This run uses the ASAP7 PDK with modified .lib files. The gates' delay, capacitance and power values were changed, so the results differ from those of the original ASAP7. The other PDK files (.lef, .gds, wire RC) are unchanged.

## config.mk

```make
export PLATFORM = asap7
export DESIGN_NAME = fetch_unit_flat
export DESIGN_NICKNAME = d
export VERILOG_FILES = /design/src/rtl/fetch_unit_pkg.sv /design/src/rtl/fetch_unit_if.sv /design/src/rtl/fetch_unit.sv /design/src/flat_wrapper.sv
export SDC_FILE = /design/constraint.sdc
export NUM_CORES = 1
export LEC_CHECK = 0
export BC_NLDM_LIB_FILES = /design/modified/asap7sc7p5t_AO_RVT_FF_nldm_211120.lib /design/modified/asap7sc7p5t_INVBUF_RVT_FF_nldm_220122.lib /design/modified/asap7sc7p5t_OA_RVT_FF_nldm_211120.lib /design/modified/asap7sc7p5t_SIMPLE_RVT_FF_nldm_211120.lib /design/modified/asap7sc7p5t_SEQ_RVT_FF_nldm_220123.lib
export BUFFER_PORTS_ARGS = -buffer_cell BUFx2_ASAP7_75t_R
export CELL_PAD_IN_SITES_DETAIL_PLACEMENT = 1
export CELL_PAD_IN_SITES_GLOBAL_PLACEMENT = 2
export CORE_UTILIZATION = 40
export CORNER = BC
export DETAILED_ROUTE_END_ITERATION = 8
export GPL_ROUTABILITY_DRIVEN = 0
export PLACE_DENSITY_LB_ADDON = 0.1
export SLEW_MARGIN = 20
export SYNTH_ARGS = -nofsm -noshare
export SYNTH_HDL_FRONTEND = slang
export SYNTH_SLANG_ARGS = --single-unit
export TNS_END_PERCENT = 10
```

## constraint.sdc

```tcl
# times in ps, capacitances in fF
create_clock -name clk_i -period 415 [get_ports clk_i]
set_input_delay 20.75 -clock clk_i [delete_from_list [all_inputs] [get_ports clk_i]]
set_output_delay 20.75 -clock clk_i [all_outputs]
set_load 3 [all_outputs]
```

## src/rtl/fetch_unit_pkg.sv

```systemverilog
// rtl/fetch_unit_pkg.sv - shared widths, reset address and fetch state encoding
package fetch_unit_pkg;

  localparam int ADDR_W_DEF = 12;
  localparam int DATA_W_DEF = 8;
  localparam int INS_W_DEF  = 2 * DATA_W_DEF;
  localparam logic [ADDR_W_DEF-1:0] RESET_PC_DEF = 12'h000;

  typedef enum logic [1:0] {
    S_HI   = 2'd0,
    S_LO   = 2'd1,
    S_CAP  = 2'd2,
    S_WAIT = 2'd3
  } fetch_state_t;

endpackage

```

## src/rtl/fetch_unit_if.sv

```systemverilog
// rtl/fetch_unit_if.sv - program memory port plus instruction handshake toward the core
interface fetch_unit_if
  import fetch_unit_pkg::*;
#(
  parameter int ADDR_W = ADDR_W_DEF,
  parameter int DATA_W = DATA_W_DEF,
  parameter int INS_W  = INS_W_DEF
);

  logic              mem_rd_o;
  logic [ADDR_W-1:0] mem_addr_o;
  logic [DATA_W-1:0] mem_data_i;
  logic              halt_i;
  logic              branch_i;
  logic [ADDR_W-1:0] branch_addr_i;
  logic [INS_W-1:0]  ins_o;
  logic [ADDR_W-1:0] pc_o;
  logic              ins_valid_o;
  logic              ins_ready_i;

  modport master (
    output mem_rd_o, mem_addr_o, ins_o, pc_o, ins_valid_o,
    input  mem_data_i, halt_i, branch_i, branch_addr_i, ins_ready_i
  );

  modport slave (
    input  mem_rd_o, mem_addr_o, ins_o, pc_o, ins_valid_o,
    output mem_data_i, halt_i, branch_i, branch_addr_i, ins_ready_i
  );

endinterface

```

## src/rtl/fetch_unit.sv

```systemverilog
// rtl/fetch_unit.sv - two-byte big-endian instruction fetch with branch redirect and halt
module fetch_unit
  import fetch_unit_pkg::*;
#(
  parameter int ADDR_W = ADDR_W_DEF,
  parameter int DATA_W = DATA_W_DEF,
  parameter int INS_W  = INS_W_DEF,
  parameter logic [ADDR_W-1:0] RESET_PC = RESET_PC_DEF
) (
  input logic         clk_i,
  input logic         rst_i,
  fetch_unit_if.master bus
);

  localparam logic [ADDR_W-1:0] ONE = ADDR_W'(1);
  localparam logic [ADDR_W-1:0] TWO = ADDR_W'(2);

  fetch_state_t      state_q, state_d;
  logic [ADDR_W-1:0] fpc_q, fpc_d;
  logic [ADDR_W-1:0] pc_q, pc_d;
  logic [DATA_W-1:0] hi_q, hi_d;
  logic [DATA_W-1:0] lo_q, lo_d;
  logic [INS_W-1:0]  ins_q, ins_d;
  logic              valid_q, valid_d;

  logic              free;
  logic              load;
  logic [INS_W-1:0]  load_ins;

  // Memory strobe is purely a function of state; forced quiet while reset is held.
  always_comb begin
    bus.mem_rd_o   = 1'b0;
    bus.mem_addr_o = fpc_q;
    if (rst_i) begin
      bus.mem_addr_o = '0;
    end else begin
      case (state_q)
        S_HI:    bus.mem_rd_o = !bus.halt_i;
        S_LO: begin
          bus.mem_rd_o   = 1'b1;
          bus.mem_addr_o = fpc_q | ONE;
        end
        default: bus.mem_rd_o = 1'b0;
      endcase
    end
  end

  always_comb begin
    state_d  = state_q;
    fpc_d    = fpc_q;
    pc_d     = pc_q;
    hi_d     = hi_q;
    lo_d     = lo_q;
    ins_d    = ins_q;
    valid_d  = valid_q;
    load     = 1'b0;
    load_ins = '0;
    free     = !valid_q || bus.ins_ready_i;

    if (valid_q && bus.ins_ready_i) begin
      valid_d = 1'b0;
    end

    case (state_q)
      S_HI: begin
        if (!bus.halt_i) begin
          state_d = S_LO;
        end
      end
      S_LO: begin
        hi_d    = bus.mem_data_i;
        state_d = S_CAP;
      end
      S_CAP: begin
        if (free) begin
          load     = 1'b1;
          load_ins = {hi_q, bus.mem_data_i};
        end else begin
          lo_d    = bus.mem_data_i;
          state_d = S_WAIT;
        end
      end
      S_WAIT: begin
        if (free) begin
          load     = 1'b1;
          load_ins = {hi_q, lo_q};
        end
      end
      default: state_d = S_HI;
    endcase

    if (load) begin
      ins_d   = load_ins;
      pc_d    = fpc_q;
      valid_d = 1'b1;
      fpc_d   = fpc_q + TWO;
      state_d = S_HI;
    end

    // Redirect wins over everything, including a same-cycle load or transfer.
    if (bus.branch_i) begin
      fpc_d   = bus.branch_addr_i & ~ONE;
      state_d = S_HI;
      valid_d = 1'b0;
    end
  end

  always_ff @(posedge clk_i or posedge rst_i) begin
    if (rst_i) begin
      state_q <= S_HI;
      fpc_q   <= RESET_PC;
      pc_q    <= '0;
      hi_q    <= '0;
      lo_q    <= '0;
      ins_q   <= '0;
      valid_q <= 1'b0;
    end else begin
      state_q <= state_d;
      fpc_q   <= fpc_d;
      pc_q    <= pc_d;
      hi_q    <= hi_d;
      lo_q    <= lo_d;
      ins_q   <= ins_d;
      valid_q <= valid_d;
    end
  end

  assign bus.ins_o       = ins_q;
  assign bus.pc_o        = pc_q;
  assign bus.ins_valid_o = valid_q;

endmodule

```

## src/flat_wrapper.sv

```systemverilog
// flat-port wrapper written by rule: the top's interface ports become plain ports
module fetch_unit_flat import fetch_unit_pkg::*;
#(
  parameter int ADDR_W = ADDR_W_DEF,
  parameter int DATA_W = DATA_W_DEF,
  parameter int INS_W  = INS_W_DEF,
  parameter logic [ADDR_W-1:0] RESET_PC = RESET_PC_DEF
)
  (clk_i, rst_i, bus_mem_rd_o, bus_mem_addr_o, bus_ins_o, bus_pc_o, bus_ins_valid_o, bus_mem_data_i, bus_halt_i, bus_branch_i, bus_branch_addr_i, bus_ins_ready_i);
  fetch_unit_if #(.ADDR_W(ADDR_W), .DATA_W(DATA_W), .INS_W(INS_W)) bus_i ();
  input logic clk_i;
  input logic rst_i;
  output wire logic [$bits(bus_i.mem_rd_o)-1:0] bus_mem_rd_o;
  output wire logic [$bits(bus_i.mem_addr_o)-1:0] bus_mem_addr_o;
  output wire logic [$bits(bus_i.ins_o)-1:0] bus_ins_o;
  output wire logic [$bits(bus_i.pc_o)-1:0] bus_pc_o;
  output wire logic [$bits(bus_i.ins_valid_o)-1:0] bus_ins_valid_o;
  input wire logic [$bits(bus_i.mem_data_i)-1:0] bus_mem_data_i;
  input wire logic [$bits(bus_i.halt_i)-1:0] bus_halt_i;
  input wire logic [$bits(bus_i.branch_i)-1:0] bus_branch_i;
  input wire logic [$bits(bus_i.branch_addr_i)-1:0] bus_branch_addr_i;
  input wire logic [$bits(bus_i.ins_ready_i)-1:0] bus_ins_ready_i;
  assign bus_mem_rd_o = bus_i.mem_rd_o;
  assign bus_mem_addr_o = bus_i.mem_addr_o;
  assign bus_ins_o = bus_i.ins_o;
  assign bus_pc_o = bus_i.pc_o;
  assign bus_ins_valid_o = bus_i.ins_valid_o;
  assign bus_i.mem_data_i = bus_mem_data_i;
  assign bus_i.halt_i = bus_halt_i;
  assign bus_i.branch_i = bus_branch_i;
  assign bus_i.branch_addr_i = bus_branch_addr_i;
  assign bus_i.ins_ready_i = bus_ins_ready_i;
  fetch_unit #(.ADDR_W(ADDR_W), .DATA_W(DATA_W), .INS_W(INS_W), .RESET_PC(RESET_PC)) u_core (.clk_i(clk_i), .rst_i(rst_i), .bus(bus_i));
endmodule
```

## asap7_excerpts/config.mk

```make
# From asap7/config.mk (excerpt)
# The design's config.mk overrides what is set with ?=.
export DONT_USE_CELLS          = *x1p*_ASAP7* *xp*_ASAP7*
export DONT_USE_CELLS          += SDF* ICG*
export PLACE_DENSITY ?= 0.60
export MIN_ROUTING_LAYER       ?= M2
export MIN_CLK_ROUTING_LAYER   ?= M4
export MAX_ROUTING_LAYER       ?= M7
```

## asap7_excerpts/tech.lef

```lef
# From asap7/lef/asap7_tech_1x_201209.lef (excerpt)
LAYER M1
  TYPE ROUTING ;
  DIRECTION VERTICAL ;
  PITCH 0.036 ;
  WIDTH 0.018 ;
END M1
LAYER M2
  TYPE ROUTING ;
  DIRECTION HORIZONTAL ;
  WIDTH 0.018 ;
  PITCH 0.045 0.036 ;
END M2
LAYER M3
  TYPE ROUTING ;
  DIRECTION VERTICAL ;
  PITCH 0.036 ;
  WIDTH 0.018 ;
END M3
LAYER M4
  TYPE ROUTING ;
  DIRECTION HORIZONTAL ;
  PITCH 0.048 ;
  WIDTH 0.024 ;
END M4
LAYER M5
  TYPE ROUTING ;
  DIRECTION VERTICAL ;
  PITCH 0.048 ;
  WIDTH 0.024 ;
END M5
LAYER M6
  TYPE ROUTING ;
  DIRECTION HORIZONTAL ;
  PITCH 0.064 ;
  WIDTH 0.032 ;
END M6
LAYER M7
  TYPE ROUTING ;
  DIRECTION VERTICAL ;
  PITCH 0.064 ;
  WIDTH 0.032 ;
  TYPE ROUTING ;
  DIRECTION VERTICAL ;
END M7
# From asap7/lef/asap7sc7p5t_28_R_1x_220121a.lef (excerpt)
SITE asap7sc7p5t
  CLASS CORE ;
  SIZE 0.054 BY 0.270 ;
END asap7sc7p5t
```

## asap7_excerpts/setRC.tcl

```tcl
# From asap7/setRC.tcl (excerpt)
# Resistance in kohm and capacitance in fF, per um of wire. Final timing uses extracted values instead.
set_layer_rc -layer M2 -resistance 4.62311E-02 -capacitance 1.84542E-01
set_layer_rc -layer M3 -resistance 3.63251E-02 -capacitance 1.53955E-01
set_layer_rc -layer M4 -resistance 2.03083E-02 -capacitance 1.89434E-01
set_layer_rc -layer M5 -resistance 1.93005E-02 -capacitance 1.71593E-01
set_layer_rc -layer M6 -resistance 1.18619E-02 -capacitance 1.76146E-01
set_layer_rc -layer M7 -resistance 1.25311E-02 -capacitance 1.47030E-01
set_wire_rc -signal -resistance 3.23151E-02 -capacitance 1.73323E-01
set_wire_rc -clock -resistance 5.13971E-02 -capacitance 1.44549E-01
```

## asap7_excerpts/modified/cells.lib

```liberty
/* modified .lib: these are not the original PDK's values */
/* An excerpt, not the whole library; the values are the modified ones that the flow read. It holds,
   for a selection of cell families, the type with the most total area after synthesis (run 1). Some
   cells of the worst setup path after layout (run 1) are included. Some of that path's arcs have
   their delay table, with only the index points near the path's slews and loads. Of an arc's
   conditions, only those that set its delay on the path are kept. The other tables are samples, cut
   to their first index points. Units and nominal conditions, the same in each file, are given once.
   Other cells, attributes and tables are omitted. */
/* /design/modified/asap7sc7p5t_AO_RVT_FF_nldm_211120.lib (modified) */
library (asap7sc7p5t_AO_RVT_FF_nldm_211120) {
  delay_model : table_lookup;
  capacitive_load_unit (1,ff);
  leakage_power_unit : "1pW";
  time_unit : "1ps";
  voltage_unit : "1V";
  nom_voltage : 0.77;
  lu_table_template (delay_template_7x7_x1) {
    variable_1 : input_net_transition;
    variable_2 : total_output_net_capacitance;
  }
  cell (AOI21x1_ASAP7_75t_R) {
    area : 0.11664;
    leakage_power () {
      value : 44.4359;
    }
    pin (Y) {
      direction : output;
      function : "(!A1 * !B) + (!A2 * !B)";
      timing () {
        related_pin : "A1";
        timing_sense : negative_unate;
        timing_type : combinational;
        cell_rise (delay_template_7x7_x1) {
          index_1 ("5, 10");
          index_2 ("0.36, 0.72");
          values ( \
            "5.84878, 6.86428", \
            "6.77018, 7.89911" \
          );
        }
      }
    }
    pin (A1) {
      direction : input;
      capacitance : 1.14061;
    }
    pin (A2) {
      direction : input;
      capacitance : 1.00259;
    }
    pin (B) {
      direction : input;
      capacitance : 1.14229;
    }
  }
}
/* /design/modified/asap7sc7p5t_INVBUF_RVT_FF_nldm_220122.lib (modified) */
library (asap7sc7p5t_INVBUF_RVT_FF_nldm_211120) {
  lu_table_template (delay_template_7x7_x1) {
    variable_1 : input_net_transition;
    variable_2 : total_output_net_capacitance;
  }
  cell (BUFx2_ASAP7_75t_R) {
    area : 0.0729;
    leakage_power () {
      value : 34.7914;
    }
    pin (Y) {
      direction : output;
      function : "A";
    }
    pin (A) {
      direction : input;
      capacitance : 0.594353;
    }
  }
  cell (BUFx3_ASAP7_75t_R) {
    area : 0.08748;
    pin (Y) {
      direction : output;
      function : "A";
      timing () {
        related_pin : "A";
        timing_sense : positive_unate;
        timing_type : combinational;
        cell_fall (delay_template_7x7_x1) {
          index_1 ("20, 40, 80");
          index_2 ("23.04, 46.08");
          values ( \
            "43.8638, 66.2212", \
            "50.0767, 72.446", \
            "58.7664, 81.187" \
          );
        }
      }
    }
    pin (A) {
      direction : input;
      capacitance : 0.714318;
    }
  }
  cell (INVx1_ASAP7_75t_R) {
    area : 0.04374;
    leakage_power () {
      value : 15.3296;
    }
    pin (Y) {
      direction : output;
      function : "!A";
      timing () {
        related_pin : "A";
        timing_sense : negative_unate;
        timing_type : combinational;
        cell_rise (delay_template_7x7_x1) {
          index_1 ("5, 10, 20");
          index_2 ("0.72, 1.44");
          values ( \
            "6.43508, 8.88193", \
            "8.26634, 10.9655", \
            "10.8579, 14.4433" \
          );
        }
      }
    }
    pin (A) {
      direction : input;
      capacitance : 0.834134;
    }
  }
}
/* /design/modified/asap7sc7p5t_OA_RVT_FF_nldm_211120.lib (modified) */
library (asap7sc7p5t_OA_RVT_FF_nldm_211120) {
  lu_table_template (delay_template_7x7_x1) {
    variable_1 : input_net_transition;
    variable_2 : total_output_net_capacitance;
  }
  power_lut_template (power_template_7x7_x1) {
    variable_1 : input_transition_time;
    variable_2 : total_output_net_capacitance;
  }
  cell (OA21x2_ASAP7_75t_R) {
    area : 0.10206;
    leakage_power () {
      value : 56.8286;
    }
    pin (Y) {
      direction : output;
      function : "(A1 * B) + (A2 * B)";
      timing () {
        related_pin : "B";
        timing_sense : positive_unate;
        timing_type : combinational;
        when : "(A1 * !A2)";
        cell_rise (delay_template_7x7_x1) {
          index_1 ("20, 40");
          index_2 ("1.44, 2.88");
          values ( \
            "13.2521, 15.0341", \
            "15.1991, 17.0276" \
          );
        }
      }
      internal_power () {
        related_pin : "B";
        when : "(!A1 * A2)";
        rise_power (power_template_7x7_x1) {
          index_1 ("5, 10");
          index_2 ("1.44, 2.88");
          values ( \
            "0.229944, 0.240585", \
            "0.223696, 0.233631" \
          );
        }
      }
    }
    pin (A1) {
      direction : input;
      capacitance : 0.686376;
    }
    pin (A2) {
      direction : input;
      capacitance : 0.719824;
    }
    pin (B) {
      direction : input;
      capacitance : 0.706316;
    }
  }
}
/* /design/modified/asap7sc7p5t_SIMPLE_RVT_FF_nldm_211120.lib (modified) */
library (asap7sc7p5t_SIMPLE_RVT_FF_nldm_250407) {
  lu_table_template (delay_template_7x7) {
    variable_1 : input_net_transition;
    variable_2 : total_output_net_capacitance;
  }
  power_lut_template (power_template_7x7) {
    variable_1 : input_transition_time;
    variable_2 : total_output_net_capacitance;
  }
  cell (AND2x2_ASAP7_75t_R) {
    area : 0.08748;
    cell_leakage_power : 38.3836;
    leakage_power () {
      value : 38.3836;
    }
    pin (Y) {
      direction : output;
      function : "(A * B)";
      timing () {
        related_pin : "A";
        timing_sense : positive_unate;
        timing_type : combinational;
        cell_rise (delay_template_7x7) {
          index_1 ("5, 10, 20");
          index_2 ("1.44, 2.88, 5.76");
          values ( \
            "18.0316, 21.1191, 26.4451", \
            "19.2351, 22.3197, 27.6387", \
            "21.3831, 24.484, 29.8188" \
          );
        }
      }
    }
    pin (A) {
      direction : input;
      capacitance : 0.695598;
    }
    pin (B) {
      direction : input;
      capacitance : 0.709724;
    }
  }
  cell (NAND2x1_ASAP7_75t_R) {
    area : 0.08748;
    cell_leakage_power : 46.7346;
    leakage_power () {
      value : 46.7346;
    }
    pin (Y) {
      direction : output;
      function : "(!A) + (!B)";
      timing () {
        related_pin : "B";
        timing_sense : negative_unate;
        timing_type : combinational;
        cell_rise (delay_template_7x7) {
          index_1 ("80, 160");
          index_2 ("0.72, 1.44");
          values ( \
            "16.9721, 21.4544", \
            "24.043, 29.8098" \
          );
        }
      }
      internal_power () {
        related_pin : "B";
        rise_power (power_template_7x7) {
          index_1 ("5, 10");
          index_2 ("0.72, 1.44");
          values ( \
            "0.398848, 0.436069", \
            "0.363773, 0.396066" \
          );
        }
      }
    }
    pin (A) {
      direction : input;
      capacitance : 1.21925;
    }
    pin (B) {
      direction : input;
      capacitance : 1.22102;
    }
  }
  cell (NOR2x1_ASAP7_75t_R) {
    area : 0.08748;
    cell_leakage_power : 36.6983;
    leakage_power () {
      value : 36.6983;
    }
    pin (Y) {
      direction : output;
      function : "(!A * !B)";
      timing () {
        related_pin : "A";
        timing_sense : negative_unate;
        timing_type : combinational;
        cell_fall (delay_template_7x7) {
          index_1 ("80, 160");
          index_2 ("5.76, 11.52");
          values ( \
            "37.9773, 54.2415", \
            "49.8708, 71.2634" \
          );
        }
      }
    }
    pin (A) {
      direction : input;
      capacitance : 1.00228;
    }
    pin (B) {
      direction : input;
      capacitance : 1.01585;
    }
  }
  cell (OR3x1_ASAP7_75t_R) {
    area : 0.08748;
    cell_leakage_power : 47.3244;
    leakage_power () {
      value : 47.3244;
    }
    pin (Y) {
      direction : output;
      function : "(A) + (B) + (C)";
      timing () {
        related_pin : "A";
        timing_sense : positive_unate;
        timing_type : combinational;
        cell_rise (delay_template_7x7) {
          index_1 ("5, 10");
          index_2 ("0.72, 1.44, 2.88");
          values ( \
            "11.0839, 13.3934, 17.722", \
            "12.6453, 14.9577, 19.2947" \
          );
        }
      }
    }
    pin (A) {
      direction : input;
      capacitance : 0.705991;
    }
    pin (B) {
      direction : input;
      capacitance : 0.662242;
    }
    pin (C) {
      direction : input;
      capacitance : 0.697969;
    }
  }
  cell (TIEHIx1_ASAP7_75t_R) {
    area : 0.04374;
    cell_leakage_power : 0.527556;
    leakage_power () {
      value : 0.527556;
    }
    pin (H) {
      direction : output;
      function : "1";
    }
  }
  cell (XOR2x2_ASAP7_75t_R) {
    area : 0.16038;
    cell_leakage_power : 97.7864;
    leakage_power () {
      value : 97.7864;
    }
    pin (Y) {
      direction : output;
      function : "(A * !B) + (!A * B)";
      timing () {
        related_pin : "A";
        timing_sense : non_unate;
        timing_type : combinational;
        cell_rise (delay_template_7x7) {
          index_1 ("5, 10, 20");
          index_2 ("1.44, 2.88, 5.76");
          values ( \
            "20.185, 22.444, 26.2896", \
            "21.4671, 23.7298, 27.5746", \
            "23.697, 25.9616, 29.8088" \
          );
        }
      }
    }
    pin (A) {
      direction : input;
      capacitance : 0.995826;
    }
    pin (B) {
      direction : input;
      capacitance : 1.08174;
    }
  }
}
/* /design/modified/asap7sc7p5t_SEQ_RVT_FF_nldm_220123.lib (modified) */
library (asap7sc7p5t_SEQ_RVT_FF_nldm_220123) {
  lu_table_template (delay_template_7x7) {
    variable_1 : input_net_transition;
    variable_2 : total_output_net_capacitance;
  }
  power_lut_template (passive_power_template_7x1) {
    variable_1 : input_transition_time;
  }
  cell (DFFASRHQNx1_ASAP7_75t_R) {
    area : 0.37908;
    leakage_power () {
      value : 81.9885;
    }
    pin (QN) {
      direction : output;
      function : "IQN";
      timing () {
        related_pin : "CLK";
        timing_sense : non_unate;
        timing_type : rising_edge;
        cell_rise (delay_template_7x7) {
          index_1 ("20, 40");
          index_2 ("11.52, 23.04");
          values ( \
            "72.1111, 100.986", \
            "75.7967, 104.69" \
          );
        }
      }
    }
    pin (CLK) {
      direction : input;
      capacitance : 0.62894;
      internal_power () {
        when : "(!D * !RESETN * !SETN * !QN)";
        rise_power (passive_power_template_7x1) {
          index_1 ("5, 10");
          values ( \
            "0.578685, 0.570312" \
          );
        }
      }
    }
    pin (D) {
      direction : input;
      capacitance : 0.779286;
    }
    pin (RESETN) {
      direction : input;
      capacitance : 1.00364;
    }
    pin (SETN) {
      direction : input;
      capacitance : 1.45558;
    }
    ff (IQN,IQNN) {
      clear : "!SETN";
      clocked_on : "CLK";
      next_state : "!D";
      preset : "!RESETN";
    }
  }
}
```

Results with the modified .lib:
; Word level (Yosys, flattened, before mapping)
; Cells that the tools add are included.
[totals]
register_bits = 59
word_cells = 44
inputBits = 25
[op_classes]
n_reduce_logical = 11
n_eq_ne = 5
add_sub_neg = 1
mux = 19
n_bitwise = 1
[ops]
columns = operator, n
row1 = 12-bit 2-to-1 mux, 3
row2 = 16-bit 2-to-1 mux, 2
row3 = 16-bit case mux with 2 select lines, 1
row4 = 12-bit by 2-bit adder with 12-bit output (second input constant), 1
row5 = 2-bit 2-to-1 mux, 4
row6 = 1-bit 2-to-1 mux, 7
row7 = 2-bit case mux with 3 select lines, 1
row8 = 5-bit nonzero test, 1
row9 = 2-bit equality test (second input constant), 2
row10 = 4-bit by 3-bit != test with 1-bit output (second input constant), 1
row11 = 4-bit != test (second input constant), 1
row12 = 3-bit AND reduction, 1
row13 = 3-bit nonzero test, 1
row14 = 2-bit by 1-bit equality test with 1-bit output (second input constant), 1
row15 = 1-bit logical NOT, 2
row16 = 2-bit logical NOT, 1
row17 = 1-bit case mux with 2 select lines, 1
row18 = 2-bit AND reduction, 1
row19 = 2-bit nonzero test, 1
row20 = 2-bit OR reduction, 1
row21 = 1-bit logical AND, 1
row22 = 1-bit logical OR, 1
row23 = 1-bit inverter, 1

; Longest topological paths before layout
; Gate-level depths: netlist (run 1).
[logic_depth]
ltp_word = 6
ltp_mapped = 7
depth_no_buf = 4

; Least setup slack after synthesis (run 1)
; No wires, ideal clock.
[synth_timing]
kind = input to output
start = input port rst_i
end = output port bus_mem_addr_o[0]
stages = 2
arrival_time_ps = 268.4
setup_slack_ps = 125.9
required_time_ps = 394.2
cell_sequence = INVx1 -> AND3x1
[synth_between]
elab_chain_len = 1
[synth_lines]
columns = element, line_no
row1 = start: declaration, flat_wrapper.sv:12  ; input logic rst_i;
row2 = 12-bit 2-to-1 mux, fetch_unit.sv:34  ; if (rst_i) begin
row3 = end: declaration, flat_wrapper.sv:14  ; output wire logic [$bits(bus_i.mem_addr_o)-1:0] bus_mem_addr_o;
; Every way passes these cells.

; Worst setup path in the final report (run 1)
[layout_timing]
start = register u_core.state_q[1]
end = register u_core.ins_q[9], in the netlist u_core.bus.ins_o[9]
[layout_between]
elab_chain_len = 3
[layout_lines]
columns = element, line_no
row1 = start: declaration, fetch_unit.sv:18  ; fetch_state_t state_q, state_d;
row2 = start signal: assignment, fetch_unit.sv:118  ; state_q <= state_d;
row3 = 2-bit equality test, fetch_unit.sv:64  ; case (state_q)
row4 = 2-bit OR reduction (no source line), --
row5 = 1-bit 2-to-1 mux, --
row6 = end signal: assignment, fetch_unit.sv:123  ; ins_q <= ins_d;
row7 = end: declaration, fetch_unit.sv:23  ; logic [INS_W-1:0] ins_q, ins_d;
; Several ways; a longest one is shown, not always the timed one.
; A chain may end at the register's enable or synchronous reset.

; The excerpt's cells in the synthesized netlist (run 1)
[synth_cells_by_type]
columns = cell_type, n, area_um2
row1 = DFFASRHQNx1, 57, 21.608
row2 = OA21x2, 39, 3.980
row3 = NAND2x1, 36, 3.149
row4 = INVx1, 41, 1.793
row5 = OR3x1, 16, 1.400
row6 = AOI21x1, 9, 1.050
row7 = NOR2x1, 12, 1.050
row8 = BUFx2, 14, 1.021
row9 = AND2x2, 8, 0.700
row10 = XOR2x2, 4, 0.642
row11 = BUFx3, 4, 0.350
row12 = TIEHIx1, 1, 0.044
row13 = other types (16), 47, 5.570
row14 = total, 288, 42.355

; Cell delays on the worst setup path of the routed design (run 1)
; Loads are pin plus wire capacitance. Wire resistance can move a delay away from a plain table lookup.
[layout_path_start]
kind = register to register
launch_clock_arrival_ps = 59.6
[layout_arcs]
columns = cell_type, pins, edges, wire_delay_in_ps, input_slew_ps, load_fF, arc_delay_ps
row1 = DFFASRHQNx1, CLK -> QN, rise -> rise, 0.0, 35.0, 21.05, 97.2
row2 = NOR2x1, A -> Y, rise -> fall, 2.1, 130.3, 7.52, 51.1
row3 = BUFx3, A -> Y, fall -> fall, 0.2, 65.8, 41.27, 66.0
row4 = NAND2x1, B -> Y, fall -> rise, 13.1, 107.3, 0.82, 20.1
row5 = OA21x2, B -> Y, rise -> rise, 0.1, 22.0, 0.85, 12.7
[layout_capture]
arrival_time_ps = 322.1
required_time_ps = 461.7
setup_slack_ps = 139.6

Results with the modified .lib:
==> impl_results.md, run 1 <==
* Sw Share at 0.295
* Pleak at 12.6 nW
* Share of layout cells above drive strength 1 at 0.446
* Worst Setup Start Kind: flip-flop
* Critical path endpoint category: flip-flop
* CTS root buf: BUFx2
* # Post-CTS Setup Buffers at 0
* Clk_skew at 5.41 ps
* Critical path type: flip-flop to flip-flop
* Area growth, synth to finish at 29.3%
* R2R Setup Slk at 140 ps
* Clk buf depth at 2
* Slew Limit Headroom at 0.592
* Syn Inst Count at 288
* Fillers at 771
* Final Max Tran Viols at 0
* Via count at between 3,000 and 4,000
* Post-cts gate resize count at 0
* PortBufs at 64
* Synthesized area at 42.4 sq um
* I/O Pins at 67
* Hold Crit Depth at 4
* FP Rows at 37
* Internal power at 0.000600 W
* Fin crit share at 0.664
* P_sw at 0.000251 W
* First-pass GRT wire length at 1420 um
* Worst EP required at 462 ps
* PwrDens at 15,500 mW/mm^2
* Gate power share at 0.266
* Hold_sp: bus_branch_addr_i[4]
* Main synth FF type: DFFASRHQNx1
* First-pass DRT Iterations at 3
* M2 GRT Util at 0.174
* ANT nets after route at 0
* XOR/XNOR Fraction of Synth Area at 0.0189
* Global routing usage on M4 at 0.0239
* Clock power share at 0.174
* Vias per inst at 5.92
* Status: complete, no violations
* GRT Overall Usage at 0.0728
* CTS sink cnt at 57
* DR DRC count at 0
* Die width at approximately 12 um
* FF/Latch Area at 21.6 sq um
* Starting density of the core at 0.413
* Maximum vdd drop at 4.48 mV
* Vias in the first global route at 2,994
* Class of the worst hold path: input port to flip-flop
* DR WL/cell at 1.64 um
* Final setup viols at 0
* Simple-gate portion of the synthesized area at 0.186
* CP startpoint: u_core.state_q[1]$_DFFE_PP0P_
* CTS buffer count at 9
* M3 usage in global routing at 0.134
* Netlist cell types at 28
* Crit-path max FO at 39
* Core region area at 102 sq um
* Final Hold Viols at 0
* H-tree depth at 3
* TNS Setup at 0 ps
* Largest family of logic cells by synthesized area: compound AO/OA/AOI/OAI gates
* Post-layout min period at around 280 ps
* Post-Synthesis Mean Instance Area at ~0.15 sq um
* R2r startpoint: u_core.state_q[1]$_DFFE_PP0P_
* TritonCTS clock tree: done
* Dpl hpwl at 588 um
* Worst-case reg-to-reg path depth at 4
* Max Freq at 3.63 GHz
* Die ar. at 151 sq um
* Multi-input gate area at roughly 17 sq um
* Largest net degree at the start of global routing at 40
* Seq/Total Area, Yosys at 0.510
* Compound-Gate Fraction of Synth Area at 0.190
* Starting DRT DRC Count at 71
* Unrepaired setup endpoints after global routing: false
* Synth warn at 1
* CTS Hold Bufs at 45
* CP arrival at 322 ps
* Worst r2r dst: u_core.bus.ins_o[9]$_DFFE_PP0P_
* Number of max-cap violations at 0
* Worst-margin pin slew at about 130 ps
* Synthesis-stage register bit count at 57
* Final Instance Count excl. Fillers at between 500 and 600
* Fraction of registers with async set/reset at 1.00
* Final net count at 475
* GR peak layer: M2
* Fraction of the mapped netlist area in adder cells at 0
* GRT overflow at 0
* Drt total wl at 870 um
* Skew-Pair Late Insertion Delay at slightly above 60 ps
* Flop pwr share at 0.560
* Height of the chip at ~12 um
* Inst Count DP at approximately 460
* Clock-pin slew on the worst setup and hold paths at 35 ps
* # diodes at 0
* Worst Hold End: u_core.fpc_q[4]$_DFFE_PP0P_
layout make-up:
type	instances	share of cell area
Sequential cell	57	0.395
Tap cell	74	0.0394
Tie cell	58	0.0463
Inverter	42	0.0341
Clock buffer	9	0.0120
Multi-Input combinational cell	164	0.306
Clock inverter	7	0.0101
Timing Repair Buffer	118	0.158
metal layers:
| metal | wire (um) | vias up | share of wire |
|---|---|---|---|
| M1 | - | 1197 | - |
| M2 | 364 | 1742 | 0.42 |
| M3 | 403 | 145 | 0.46 |
| M4 | 65 | 46 | 0.075 |
| M5 | 36 | 0 | 0.041 |
| M6 | 0 | 0 | 0 |
| M7 | 0 | - | 0 |
worst max path at each step:
| stage | endpoint | slack (ps) | depth (start not counted) |
|---|---|---|---|
| after CTS | u_core.fpc_q[1]$_DFFE_PP0P_ | 137 | 4 |
| final | u_core.bus.ins_o[9]$_DFFE_PP0P_ | 140 | 4 |
| after global placement | u_core.fpc_q[1]$_DFFE_PP0P_ | 144 | 4 |
| after global routing | u_core.fpc_q[1]$_DFFE_PP0P_ | 127 | 4 |
| after detailed placement | u_core.fpc_q[1]$_DFFE_PP0P_ | 144 | 4 |
| after floorplan | bus_mem_addr_o[0] | 126 | 2 |
state kept, by name, summed over array words and instances (netlist names):
register / flops
u_core.bus.ins_o: 16
u_core.bus.ins_valid_o: 1
u_core.bus.pc_o: 11
u_core.fpc_q: 11
u_core.hi_q: 8
u_core.lo_q: 8
u_core.state_q: 2
power by group through the flow:
| stage | clock network (W) | registers [W] | logic (W) |
|---|---|---|---|
| floorplan | 0 | 0.000479 | 0.000173 |
| global placement | 0 | 0.000486 | 0.000216 |
| detailed placement | 0 | 0.000487 | 0.000217 |
| CTS | 0.000149 | 0.000476 | 0.000227 |
| global route | 0.000156 | 0.000479 | 0.000238 |
| finish | 0.000148 | 0.000476 | 0.000226 |
logic make-up (layout without fill, tap and decap cells):
family / Yosys count / after routing
AOI/OAI and AO/OA: 73 / 73
xor gates and xnor gates: 5 / 5
buffers and inverters: 65 / 176
DFF: 57 / 57
other: 2 / 58
and+or+nand+nor: 86 / 86
through the flow:
stage	utilization	power (W)	hold WS (ps)	area [sq um]	setup WS, ps
3_5_place_dp	0.485	0.000704	37.9	49.7	144
4_1_cts	0.529	0.000853	0.140	54.2	137
6_report	0.534	0.000851	4.14	54.7	140
5_1_grt	0.534	0.000873	1.45	54.7	127
2_1_floorplan	-	0.000652	21.9	44.8	126
3_3_place_gp	0.485	0.000702	37.4	49.7	144
synthesized netlist by cell type, types with 2 or more instances:
library cell / instances / area [sq um]
BUFx6f: 4 / 0.583
DFFASRHQNx1: 57 / 21.6
NAND2x1: 36 / 3.15
AO21x1: 5 / 0.437
OR3x1: 16 / 1.40
AOI21x1: 9 / 1.05
OR4x1: 5 / 0.510
BUFx3: 4 / 0.350
AO31x2: 2 / 0.467
INVx1: 41 / 1.79
OAI21x1: 5 / 0.583
AO22x1: 2 / 0.262
NOR2x1: 12 / 1.05
BUFx2: 14 / 1.02
OA211x2: 11 / 1.28
AND2x2: 8 / 0.700
XOR2x2: 4 / 0.642
OA21x2: 39 / 3.98
OR5x1: 5 / 0.583
cell usage in the layout (no fill, tap or decap), types with 4 or more instances in the layout:
cell | netlist | final
BUFx2 | 14 | 125
NAND2x1 | 36 | 36
OR5x1 | 5 | 5
AND2x2 | 8 | 8
AOI21x1 | 9 | 9
AO21x1 | 5 | 5
XOR2x2 | 4 | 4
DFFASRHQNx1 | 57 | 57
OA211x2 | 11 | 11
OA21x2 | 39 | 39
OR3x1 | 16 | 16
INVx2 | 1 | 5
OAI21x1 | 5 | 5
OR4x1 | 5 | 5
TIEHIx1 | 1 | 57
INVx1 | 41 | 40
NOR2x1 | 12 | 12
critical path: stages, from the launching register on:
cell and delay, ps:
DFFASRHQNx1 97, NOR2x1 51, BUFx3 66, NAND2x1 20, OA21x2 13
Note: power is estimated with default switching activity, not from simulation.
==> inputs of run 2 (changes only) <==
--- a/config.mk
+++ b/config.mk
@@ -9,7 +9,7 @@
 export BUFFER_PORTS_ARGS = -buffer_cell BUFx2_ASAP7_75t_R
 export CELL_PAD_IN_SITES_DETAIL_PLACEMENT = 1
 export CELL_PAD_IN_SITES_GLOBAL_PLACEMENT = 2
-export CORE_UTILIZATION = 40
+export CORE_UTILIZATION = 37
 export CORNER = BC
 export DETAILED_ROUTE_END_ITERATION = 8
 export GPL_ROUTABILITY_DRIVEN = 0
==> constraint.sdc (replaced) <==
# times in ps, capacitances in fF
create_clock -name clk_i -period 270 [get_ports clk_i]
set_input_delay 13.5 -clock clk_i [delete_from_list [all_inputs] [get_ports clk_i]]
set_output_delay 13.5 -clock clk_i [all_outputs]
set_load 3 [all_outputs]
Results with the modified .lib:
==> impl_results.md, run 2 (synthesis gave the netlist of run 1 again) <==
* Hold Worst Slack at 2.17 ps
* CTS root buf: BUFx4
* DR WL/cell at 1.66 um
* Critical-path top delay cell: DFFASRHQNx1
* Inst Count DP at 468
* Worst-margin pin slew at 123 ps
* Drt total wl at 904 um
* Unrepaired setup endpoints after global routing: false
* Most common cell after layout, fill and taps aside: BUFx2
* Skew-Pair Late Insertion Delay at 59 ps
* Dpl hpwl at 598 um
* Final Instance Count excl. Fillers at 544
* Crit-path cells: INVx2 -> BUFx3 -> AND3x1 -> BUFx2
* Status: complete, no violations
* Post-layout min period at 235 ps
* Clock-pin slew on the worst setup and hold paths at around 20 ps
* TNS Setup at 0 ps
* TritonCTS clock tree: done
* Fillers at ~820
* PnR worst setup slack at about 35 ps
* Final net count at 486
* Final Hold Viols at 0
* Via count at 3,178
* R2R Setup Slk at 48 ps
* H-tree depth at 3
* Share of layout cells above drive strength 1 at 0.459
* Hold Crit Depth at 4
* Number of max-cap violations at 0
* PortBufs at 64
* Worst Hold End: u_core.hi_q[3]$_DFFE_PP0P_
* Max FFs per register at 16
* Critical path type: flip-flop to output port
* Hold_sp: bus_mem_data_i[3]
* DR DRC count at 0
* Core region area at 112 sq um
* PwrDens at 24,200 mW/mm^2
* Largest net degree at the start of global routing at 57
* First-pass DRT Iterations at 2
* Setup WS pre-CTS at 66.2 ps
* GRT overflow at 0
* Worst r2r dst: u_core.fpc_q[6]$_DFFE_PP0P_
* R2r startpoint: u_core.fpc_q[1]$_DFFE_PP0P_
* Crit-path max FO at 12
* Die ar. at between 150 and 200 sq um
* Slew Limit Headroom at 0.615
* Final setup viols at 0
* Clk_skew at 3.56 ps
* Area growth, synth to finish at 32.9%
* First-pass GRT wire length at 1490 um
* # Post-CTS Setup Buffers at 0
* CTS sink cnt at 57
* Worst Setup Start Kind: flip-flop
* Fin crit share at 0.870
* Vias per inst at approximately 5.8
* Class of the worst hold path: input port to flip-flop
* Crit-path max cell delay at 64 ps
* FP Rows at 39
* Worst-case reg-to-reg path depth at 5
* Starting density of the core at 0.378
* ANT nets after route at 0
* Finished Core Util at 0.503
* Maximum vdd drop at ~9 mV
* Vias in the first global route at ~3,100
* Die width at ~13 um
* Clk buf depth at 2
* Height of the chip at 12.7 um
* Final Max Tran Viols at 0
* Pleak at 13.1 nW
* Critical path endpoint category: output port
* GRT Overall Usage at 0.0716
* I/O Pins at 67
* Max Freq at 4.26 GHz
* CP arrival at 221 ps
* Most frequent cells in the layout: BUFx2, DFFASRHQNx1, TIEHIx1, INVx1, OA21x2
* CTS buffer count at 9
* Starting DRT DRC Count at 84
* Worst EP required at 257 ps
* # diodes at 0
-- run 2: cell types whose count changed in the layout (fill, tap and decap cells not counted), sizes merged --
cell	change
BUF	+16
INV	-5
-- run 2: power breakdown --
| group | total (W) | switching, W | internal, W |
|---|---|---|---|
| Combinational | 0.000356 | 0.000172 | 0.000184 |
| Clock | 0.000275 | 0.000136 | 0.000138 |
| Sequential | 0.000730 | 0.0000579 | 0.000672 |
| Total | 0.00136 | 0.000366 | 0.000994 |
-- run 2: cell type report --
| cell class | instances | area, sq um | share of cell area |
|---|---|---|---|
| Inverter | 42 | 1.87 | 0.0331 |
| Tie cell | 58 | 2.54 | 0.0451 |
| Multi-Input combinational cell | 164 | 16.7 | 0.297 |
| Clock inverter | 2 | 0.131 | 0.00233 |
| Sequential cell | 57 | 21.6 | 0.384 |
| Tap cell | 78 | 2.27 | 0.0404 |
| Clock buffer | 14 | 1.56 | 0.0277 |
| Timing Repair Buffer | 129 | 9.59 | 0.170 |
-- run 2: how the worst max path moves through the flow --
stage,from,cells after the start,slack (ps),to
global placement,u_core.fpc_q[1]$_DFFE_PP0P_,4,68,u_core.fpc_q[6]$_DFFE_PP0P_
global route,u_core.state_q[0]$_DFFE_PP0P_,4,26,bus_mem_addr_o[0]
CTS,u_core.state_q[1]$_DFFE_PP0P_,3,35,bus_mem_addr_o[0]
detailed placement,u_core.fpc_q[1]$_DFFE_PP0P_,4,66,u_core.fpc_q[11]$_DFFE_PP0P_
floorplan,u_core.state_q[0]$_DFFE_PP0P_,7,82,u_core.lo_q[0]$_DFFE_PP0P_
finish,u_core.state_q[0]$_DFFE_PP0P_,4,35,bus_mem_addr_o[0]
-- run 2: timing repair --
action                    CTS  global route
hold buffers               58             2
hold endpoints to repair   39             2
gates resized for setup     0             0
-- run 2: through the flow --
step | power [W] | instance area, sq um
after floorplan | 0.00100 | 44.8
after global placement | 0.00108 | 50.2
after detailed placement | 0.00108 | 50.2
after CTS | 0.00137 | 56.2
after global routing | 0.00140 | 56.3
final | 0.00136 | 56.3
-- run 2: per-layer routing --
metal / wire [um] / GRT usage / vias to the layer above / part of all wire
M1: - / - / 1219 / -
M2: 393 / 0.168 / 1763 / 0.43
M3: 422 / 0.134 / 144 / 0.47
M4: 53 / 0.0254 / 50 / 0.059
M5: 35 / 0.0262 / 2 / 0.039
M6: 0 / 0 / 0 / 0
M7: 0 / 0 / - / 0
-- run 2: worst max-delay path: cells and delay by family, from the launching register on --
kind / cells / cell delay [ps]
AND/OR/NAND/NOR: 1 / 27
buffers and inverters: 3 / 67
flip-flops: 1 / 64
